### config.mk
export PLATFORM = ihp-sg13g2
export DESIGN_NAME = alu_issue_ctrl_flat
export DESIGN_NICKNAME = d
export VERILOG_FILES = /design/src/rtl/alu_issue_if.sv /design/src/rtl/alu_issue_ctrl.sv /design/src/flat_wrapper.sv
export SDC_FILE = /design/constraint.sdc
export NUM_CORES = 1
export LEC_CHECK = 0
export BUFFER_PORTS_ARGS = -buffer_cell sg13g2_buf_2
export CAP_MARGIN = 20
export CORE_MARGIN = 20
export CORE_UTILIZATION = 55
export CTS_BUF_LIST = sg13g2_buf_2
export CTS_CLUSTER_SIZE = 6
export DETAILED_ROUTE_END_ITERATION = 7
export PLACE_DENSITY_LB_ADDON = 0.3
export RECOVER_POWER = 25
export SLEW_MARGIN = 20
export SYNTH_ARGS = -nofsm -noshare
export SYNTH_HDL_FRONTEND = slang
export SYNTH_SLANG_ARGS = --single-unit
### constraint.sdc
create_clock -name clk -period 1.85 [get_ports clk]
set_clock_uncertainty 0.1 [all_clocks]
set_input_delay 0.0925 -clock clk [delete_from_list [all_inputs] [get_ports clk]]
set_output_delay 0.0925 -clock clk [all_outputs]
set_load 0.005 [all_outputs]
### src/rtl/alu_issue_if.sv
// Request/response and ALU-side bundle for alu_issue_ctrl.
// slave: issue controller side; master: decode stage, ALU and consumer side.
interface alu_issue_if;
    logic        req_valid;
    logic        req_ready;
    logic [5:0]  req_funct;
    logic [31:0] req_a;
    logic [31:0] req_b;
    logic [4:0]  req_shamt;
    logic [31:0] alu_a;
    logic [31:0] alu_b;
    logic        alu_s0;
    logic        alu_s1;
    logic        alu_s2;
    logic [31:0] alu_res;
    logic        alu_cout_sub;
    logic        rsp_valid;
    logic        rsp_ready;
    logic [31:0] rsp_res;
    logic        rsp_zero;
    logic        rsp_ovf;
    logic        rsp_err;

    modport slave (
        input  req_valid, req_funct, req_a, req_b, req_shamt,
        input  alu_res, alu_cout_sub, rsp_ready,
        output req_ready, alu_a, alu_b, alu_s0, alu_s1, alu_s2,
        output rsp_valid, rsp_res, rsp_zero, rsp_ovf, rsp_err
    );

    modport master (
        output req_valid, req_funct, req_a, req_b, req_shamt,
        output alu_res, alu_cout_sub, rsp_ready,
        input  req_ready, alu_a, alu_b, alu_s0, alu_s1, alu_s2,
        input  rsp_valid, rsp_res, rsp_zero, rsp_ovf, rsp_err
    );
endinterface

### src/rtl/alu_issue_ctrl.sv
// Issues one MIPS R-type op to the combinational ALU, waits WAIT_CYC settle
// cycles, captures result/flags. Ports: clk, rst_n, bus (alu_issue_if.slave).
module alu_issue_ctrl #(
    parameter int unsigned WAIT_CYC = 1
) (
    input  logic        clk,
    input  logic        rst_n,
    alu_issue_if.slave  bus
);

    typedef enum logic [1:0] {IDLE, EXEC, ERR, RESP} state_t;

    localparam logic [3:0] CNT_INIT = 4'(WAIT_CYC - 1);

    state_t      state;
    logic [3:0]  cnt;
    logic [5:0]  funct_q;

    logic        legal;
    logic        is_shift;
    logic [2:0]  sel;
    logic [31:0] cap_res;
    logic        cap_ovf;
    logic        a31;
    logic        b31;

    always_comb begin
        legal = 1'b1;
        sel   = 3'b000;
        case (bus.req_funct)
            6'h20, 6'h21: sel = 3'b010;
            6'h22, 6'h23,
            6'h2A, 6'h2B: sel = 3'b100;
            6'h24:        sel = 3'b000;
            6'h25:        sel = 3'b001;
            6'h26:        sel = 3'b011;
            6'h27:        sel = 3'b111;
            6'h00:        sel = 3'b110;
            6'h03:        sel = 3'b101;
            default:      legal = 1'b0;
        endcase
    end

    assign is_shift = (bus.req_funct == 6'h00) || (bus.req_funct == 6'h03);

    assign a31 = bus.alu_a[31];
    assign b31 = bus.alu_b[31];

    // slt uses the sign of a-b only when signs agree; otherwise a's sign decides.
    always_comb begin
        cap_res = bus.alu_res;
        case (funct_q)
            6'h2A: cap_res = (a31 ^ b31) ? {31'b0, a31}
                                         : {31'b0, bus.alu_res[31]};
            6'h2B: cap_res = {31'b0, ~bus.alu_cout_sub};
            default: ;
        endcase
        cap_ovf = 1'b0;
        case (funct_q)
            6'h20: cap_ovf = (a31 == b31) && (cap_res[31] != a31);
            6'h22: cap_ovf = (a31 != b31) && (cap_res[31] != a31);
            default: ;
        endcase
    end

    always_ff @(posedge clk or negedge rst_n) begin
        if (!rst_n) begin
            state         <= IDLE;
            cnt           <= '0;
            funct_q       <= '0;
            bus.req_ready <= 1'b0;
            bus.alu_a     <= '0;
            bus.alu_b     <= '0;
            bus.alu_s0    <= 1'b0;
            bus.alu_s1    <= 1'b0;
            bus.alu_s2    <= 1'b0;
            bus.rsp_valid <= 1'b0;
            bus.rsp_res   <= '0;
            bus.rsp_zero  <= 1'b0;
            bus.rsp_ovf   <= 1'b0;
            bus.rsp_err   <= 1'b0;
        end else begin
            case (state)
                IDLE: begin
                    bus.req_ready <= 1'b1;
                    if (bus.req_valid && bus.req_ready) begin
                        bus.req_ready <= 1'b0;
                        if (legal) begin
                            bus.alu_a <= is_shift ? bus.req_b : bus.req_a;
                            bus.alu_b <= is_shift ? {27'b0, bus.req_shamt}
                                                  : bus.req_b;
                            {bus.alu_s0, bus.alu_s1, bus.alu_s2} <= sel;
                            funct_q <= bus.req_funct;
                            cnt     <= CNT_INIT;
                            state   <= EXEC;
                        end else begin
                            bus.rsp_err  <= 1'b1;
                            bus.rsp_res  <= '0;
                            bus.rsp_zero <= 1'b1;
                            bus.rsp_ovf  <= 1'b0;
                            state        <= ERR;
                        end
                    end
                end
                EXEC: begin
                    if (cnt == 4'd0) begin
                        bus.rsp_res   <= cap_res;
                        bus.rsp_zero  <= (cap_res == 32'd0);
                        bus.rsp_ovf   <= cap_ovf;
                        bus.rsp_err   <= 1'b0;
                        bus.rsp_valid <= 1'b1;
                        state         <= RESP;
                    end else begin
                        cnt <= cnt - 4'd1;
                    end
                end
                // One-cycle gap so illegal ops answer one edge after accept.
                ERR: begin
                    bus.rsp_valid <= 1'b1;
                    state         <= RESP;
                end
                RESP: begin
                    if (bus.rsp_ready) begin
                        bus.rsp_valid <= 1'b0;
                        bus.req_ready <= 1'b1;
                        state         <= IDLE;
                    end
                end
                default: state <= IDLE;
            endcase
        end
    end

endmodule

### src/flat_wrapper.sv
// flat-port wrapper written by rule: the top's interface ports become plain ports
module alu_issue_ctrl_flat 
#(
    parameter int unsigned WAIT_CYC = 1
)
  (clk, rst_n, bus_req_valid, bus_req_funct, bus_req_a, bus_req_b, bus_req_shamt, bus_alu_res, bus_alu_cout_sub, bus_rsp_ready, bus_req_ready, bus_alu_a, bus_alu_b, bus_alu_s0, bus_alu_s1, bus_alu_s2, bus_rsp_valid, bus_rsp_res, bus_rsp_zero, bus_rsp_ovf, bus_rsp_err);
  alu_issue_if bus_i ();
  input  logic clk;
  input  logic rst_n;
  input wire logic [$bits(bus_i.req_valid)-1:0] bus_req_valid;
  input wire logic [$bits(bus_i.req_funct)-1:0] bus_req_funct;
  input wire logic [$bits(bus_i.req_a)-1:0] bus_req_a;
  input wire logic [$bits(bus_i.req_b)-1:0] bus_req_b;
  input wire logic [$bits(bus_i.req_shamt)-1:0] bus_req_shamt;
  input wire logic [$bits(bus_i.alu_res)-1:0] bus_alu_res;
  input wire logic [$bits(bus_i.alu_cout_sub)-1:0] bus_alu_cout_sub;
  input wire logic [$bits(bus_i.rsp_ready)-1:0] bus_rsp_ready;
  output wire logic [$bits(bus_i.req_ready)-1:0] bus_req_ready;
  output wire logic [$bits(bus_i.alu_a)-1:0] bus_alu_a;
  output wire logic [$bits(bus_i.alu_b)-1:0] bus_alu_b;
  output wire logic [$bits(bus_i.alu_s0)-1:0] bus_alu_s0;
  output wire logic [$bits(bus_i.alu_s1)-1:0] bus_alu_s1;
  output wire logic [$bits(bus_i.alu_s2)-1:0] bus_alu_s2;
  output wire logic [$bits(bus_i.rsp_valid)-1:0] bus_rsp_valid;
  output wire logic [$bits(bus_i.rsp_res)-1:0] bus_rsp_res;
  output wire logic [$bits(bus_i.rsp_zero)-1:0] bus_rsp_zero;
  output wire logic [$bits(bus_i.rsp_ovf)-1:0] bus_rsp_ovf;
  output wire logic [$bits(bus_i.rsp_err)-1:0] bus_rsp_err;
  assign bus_i.req_valid = bus_req_valid;
  assign bus_i.req_funct = bus_req_funct;
  assign bus_i.req_a = bus_req_a;
  assign bus_i.req_b = bus_req_b;
  assign bus_i.req_shamt = bus_req_shamt;
  assign bus_i.alu_res = bus_alu_res;
  assign bus_i.alu_cout_sub = bus_alu_cout_sub;
  assign bus_i.rsp_ready = bus_rsp_ready;
  assign bus_req_ready = bus_i.req_ready;
  assign bus_alu_a = bus_i.alu_a;
  assign bus_alu_b = bus_i.alu_b;
  assign bus_alu_s0 = bus_i.alu_s0;
  assign bus_alu_s1 = bus_i.alu_s1;
  assign bus_alu_s2 = bus_i.alu_s2;
  assign bus_rsp_valid = bus_i.rsp_valid;
  assign bus_rsp_res = bus_i.rsp_res;
  assign bus_rsp_zero = bus_i.rsp_zero;
  assign bus_rsp_ovf = bus_i.rsp_ovf;
  assign bus_rsp_err = bus_i.rsp_err;
  alu_issue_ctrl #(.WAIT_CYC(WAIT_CYC)) u_core (.clk(clk), .rst_n(rst_n), .bus(bus_i));
endmodule
==> flow_results.xml <==
<?xml version="1.0" encoding="UTF-8"?>
<metrics>
  <group name="status">
    <metric name="status" unit="">finished, violations left</metric>
    <metric name="violations" unit="">fanout limit</metric>
  </group>
  <group name="finish">
    <metric name="multiInputGateArea" unit="mm²">0.003712</metric>
    <metric name="nets" unit="">1035</metric>
    <metric name="post_route_cells_drive_above_1_share" unit="%">32.37</metric>
    <metric name="fillers" unit="">598</metric>
    <metric name="final_cell_count_no_fill" unit="">933</metric>
    <metric name="fin_area" unit="mm²">0.01445</metric>
    <metric name="area_growth_syn_to_layout" unit="%">40.71</metric>
    <metric name="diodes" unit="">0</metric>
    <metric name="register_area" unit="mm²">0.005683</metric>
  </group>
  <group name="clock_network">
    <metric name="cts_post_setup_buffers_inserted" unit="">0</metric>
    <metric name="insertion_delay_of_the_later_clocked_pin_in_the_worst_skew_pair" unit="ns">0.41</metric>
    <metric name="tritoncts" unit="">built</metric>
    <metric name="numCtsBuffers" unit="">49</metric>
    <metric name="clock_tree.buffer_depth" unit="">3</metric>
    <metric name="root_cell_of_the_clock_tree" unit="">buf_2</metric>
    <metric name="cts_sinks" unit="">116</metric>
    <metric name="htree_levels" unit="">5</metric>
    <metric name="cts.clk_slew.worst_paths" unit="ns">0.05</metric>
  </group>
  <group name="yosys">
    <metric name="synth_warnings" unit="">1</metric>
    <metric name="synthFlopType" unit="">dfrbpq_1</metric>
    <metric name="seq_area_frac_synth" unit="%">55.34</metric>
    <metric name="yosys.area.top_type_share" unit="%">55.34</metric>
    <metric name="number_of_cells_produced_by_synthesis" unit="">510</metric>
    <metric name="yosysUniqueCellTypes" unit="">29</metric>
    <metric name="synth.largest_area_cell" unit="">dfrbpq_1</metric>
    <metric name="ys_ff_latch" unit="">116</metric>
    <metric name="top_cells_by_area_in_the_synthesized_netlist" unit="">dfrbpq_1 (55%), mux2_1 (14%), o21ai_1 (6.2%)</metric>
    <metric name="synth.cells.most_frequent" unit="">dfrbpq_1 (116), mux2_1 (80), o21ai_1 (70), nand2_1 (64), inv_1 (36)</metric>
    <metric name="combined_area_of_all_synthesized_cells" unit="mm²">0.01027</metric>
    <metric name="post_syn_area_per_cell" unit="µm²">20.14</metric>
    <metric name="yosys.cell_count.top_type" unit="">dfrbpq_1</metric>
    <metric name="mappedNetlistNets" unit="">622</metric>
  </group>
  <group name="timing">
    <metric name="grt_setup_unrepaired" unit="">no</metric>
    <metric name="min_period_over_period" unit="%">96.81</metric>
    <metric name="setup_ws" unit="ns">0.05903</metric>
    <metric name="report.final.slew_viol_count" unit="">0</metric>
    <metric name="tightestPinTransition" unit="ns">0.2498</metric>
    <metric name="report.final.setup_viol" unit="">0</metric>
    <metric name="pins_over_their_fanout_limit" unit="">1</metric>
    <metric name="final.min_clock_period" unit="ns">1.791</metric>
    <metric name="timing.setup.tns" unit="ns">0</metric>
    <metric name="maxClockFrequency" unit="MHz">558.4</metric>
    <metric name="max_slew_margin" unit="%">90.04</metric>
    <metric name="hold_viol" unit="">0</metric>
  </group>
  <group name="hold_path">
    <metric name="hold_path_end" unit="">u_core.bus.rsp_res[12]$_DFFE_PN0P_</metric>
    <metric name="hold_path.startpoint" unit="">bus_alu_res[12]</metric>
    <metric name="hold_class" unit="">input pin to register</metric>
    <metric name="holdPathStages" unit="">4</metric>
  </group>
  <group name="detailed_routing">
    <metric name="routed_wl" unit="mm">30.27</metric>
    <metric name="post_drt_via_cell_ratio" unit="">6.031</metric>
    <metric name="post_drt_wl_per_cell" unit="µm">32.44</metric>
    <metric name="drtIter0Drc" unit="">506</metric>
    <metric name="drt_pre_antenna_iters" unit="">4</metric>
    <metric name="vias" unit="">5627</metric>
    <metric name="antenna_violating_nets_post_route" unit="">0</metric>
    <metric name="drt_drc_violations_left" unit="">0</metric>
  </group>
  <group name="setup_path">
    <metric name="cp_data_arrival_time" unit="ns">1.98</metric>
    <metric name="worst-r2r-setup-slack" unit="ns">0.13</metric>
    <metric name="cell_breakdown_of_the_critical_path" unit="">dlygate4sd3_1 -&gt; buf_2 -&gt; buf_1 -&gt; nor4_2 -&gt; nand2b_1 -&gt; buf_2 -&gt; buf_2 -&gt; mux2_1 -&gt; dlygate4sd3_1 -&gt; mux2_1</metric>
    <metric name="worst-setup-path-type" unit="">input pin to register</metric>
    <metric name="r2r.worst_path.cells" unit="">8</metric>
    <metric name="worst_path_max_delay_cell" unit="">dlygate4sd3_1</metric>
    <metric name="r2r-start" unit="">u_core.bus.req_ready$_DFFE_PN0P_</metric>
    <metric name="timing.critical_path.required" unit="ns">2.04</metric>
    <metric name="crit_path_frequent_cell" unit="">buf_2</metric>
    <metric name="max_stage_delay" unit="ns">0.40</metric>
    <metric name="critPathLaunchType" unit="">input pin</metric>
    <metric name="cp-end-kind" unit="">register</metric>
    <metric name="critPathMaxFanout" unit="">8</metric>
    <metric name="crit_start" unit="">bus_req_funct[2]</metric>
    <metric name="worstReg2RegEnd" unit="">u_core.bus.alu_s1$_DFFE_PN0P_</metric>
  </group>
  <group name="grt">
    <metric name="groute.usage.overall" unit="%">12.79</metric>
    <metric name="antenna_found_initial" unit="">0</metric>
    <metric name="grt_pass1_vias" unit="">5767</metric>
    <metric name="grt_overflow_total" unit="">0</metric>
    <metric name="global_route_wire_length_before_repair" unit="mm">44.32</metric>
    <metric name="pin_count_of_the_biggest_net_entering_global_routing" unit="">17</metric>
  </group>
  <group name="place">
    <metric name="dp_worst_setup_slack" unit="ns">0.3114</metric>
    <metric name="dp.final_hpwl" unit="mm">18.88</metric>
    <metric name="gp_routability_congestion" unit="">0.6174</metric>
    <metric name="dp.cells" unit="">755</metric>
    <metric name="port-buffer-count" unit="">215</metric>
    <metric name="dpl-instance-area" unit="mm²">0.01202</metric>
  </group>
  <group name="floorplan">
    <metric name="core_area" unit="mm²">0.01804</metric>
    <metric name="ios" unit="">216</metric>
    <metric name="dieWidth" unit="µm">176.6</metric>
    <metric name="placementRows" unit="">35</metric>
    <metric name="start_util" unit="%">56.94</metric>
    <metric name="fp.dieArea" unit="mm²">0.03120</metric>
    <metric name="die_h" unit="µm">176.6</metric>
    <metric name="n_tap_cell" unit="">0</metric>
  </group>
  <group name="flow_run">
    <metric name="drv.max_cap_violation_count" unit="">0</metric>
  </group>
  <group name="power_and_ir_drop">
    <metric name="ir_worst_vdd" unit="µV">9497</metric>
    <metric name="power-per-cell-area" unit="mW/mm²">634.5</metric>
    <metric name="cellLeakagePower" unit="nW">374.3</metric>
  </group>
</metrics>
==> power breakdown <==
| part | internal, W | switching, W | total [W] |
|---|---|---|---|
| clock | 0.000538 | 0.000717 | 0.00126 |
| combinational | 0.00128 | 0.00117 | 0.00245 |
| sequential | 0.00496 | 0.000498 | 0.00546 |
| total | 0.00679 | 0.00238 | 0.00917 |
==> worst max-delay path by stage <==
stage / to / slack, ns / cells past startpoint
6_report: u_core.bus.alu_b[4]$_DFFE_PN0P_ / 0.06 / 10
5_1_grt: u_core.bus.alu_s1$_DFFE_PN0P_ / 0.01 / 8
4_1_cts: u_core.bus.alu_b[2]$_DFFE_PN0P_ / 0.08 / 10
3_5_place_dp: u_core.bus.rsp_res[11]$_DFFE_PN0P_ / 0.31 / 6
3_3_place_gp: u_core.bus.rsp_res[9]$_DFFE_PN0P_ / 0.41 / 6
2_1_floorplan: u_core.bus.rsp_res[10]$_DFFE_PN0P_ / 0.62 / 9
==> state kept, by name (all words and copies together), names as in the netlist <==
signal,cells
u_core.bus.alu_b,32
u_core.bus.alu_s1,1
u_core.bus.rsp_ovf,1
u_core.bus.req_ready,1
u_core.bus.rsp_err,1
u_core.bus.rsp_valid,1
u_core.funct_q,6
u_core.bus.rsp_res,32
u_core.bus.alu_s2,1
u_core.state,2
u_core.cnt,4
u_core.bus.alu_a,32
u_core.bus.rsp_zero,1
u_core.bus.alu_s0,1
==> placed cells by master (no fill, tap or decap), drive strengths merged <==
cell         instances
buf                330
dlygate4sd3        117
dfrbpq             116
nand2               93
mux2                80
o21ai               70
inv                 48
a21oi               12
nor4                12
a21o                10
nor2                 7
and2                 7
nand2b               6
nor3                 6
nor2b                4
nand4                3
a22oi                3
xor2                 2
nand3                2
nand3b               1
and4                 1
or2                  1
a221oi               1
and3                 1
==> per-stage QoR <==
stage / total power, W / hold WS, ns / util (%)
after global routing: 0.009546 / 0.07209 / 80.12
after floorplan: 0.006547 / 0.08117 / -
after detailed placement: 0.007650 / 0.1579 / 66.63
after CTS: 0.008977 / 0.1052 / 80.05
after global placement: 0.007539 / 0.1562 / 66.63
final: 0.009168 / 0.1167 / 80.12
==> kinds of logic after synthesis <==
logic type	after synthesis	synth area share [%]
AOI/OAI and AO/OA	96	8.939
DFF	116	55.34
xor gates and xnor gates	2	0.2827
and+or+nand+nor	144	12.69
muxes	80	14.13
buffers and inverters	72	8.622
==> repair_timing <==
action,4_1_cts,5_1_grt
gates resized for setup,0,3
setup endpoints to repair,0,7
hold buffers,117,0
hold endpoints to repair,119,0
==> worst max-delay path, delay by kind of cell <==
kind | cells | cell delay [ns]
and+or+nand+nor | 2 | 0.28
buffers and inverters | 6 | 1.31
muxes | 2 | 0.29
==> area by class of cell <==
class,instances,area share [%]
sequential,116,39.33
timing repair buffer,398,30.10
multi-input combinational,322,25.69
clock buffer,49,3.076
inverter,36,1.356
clock inverter,12,0.4520
==> per-layer routing <==
layer	wire (µm)	vias up	track usage, %
Metal5	0	-	0
Metal4	1637	0	0.9235
Metal3	12560	246	18.24
Metal2	16070	2740	34.08
Metal1	-	2641	-
Power figures use the tool's default switching activity.
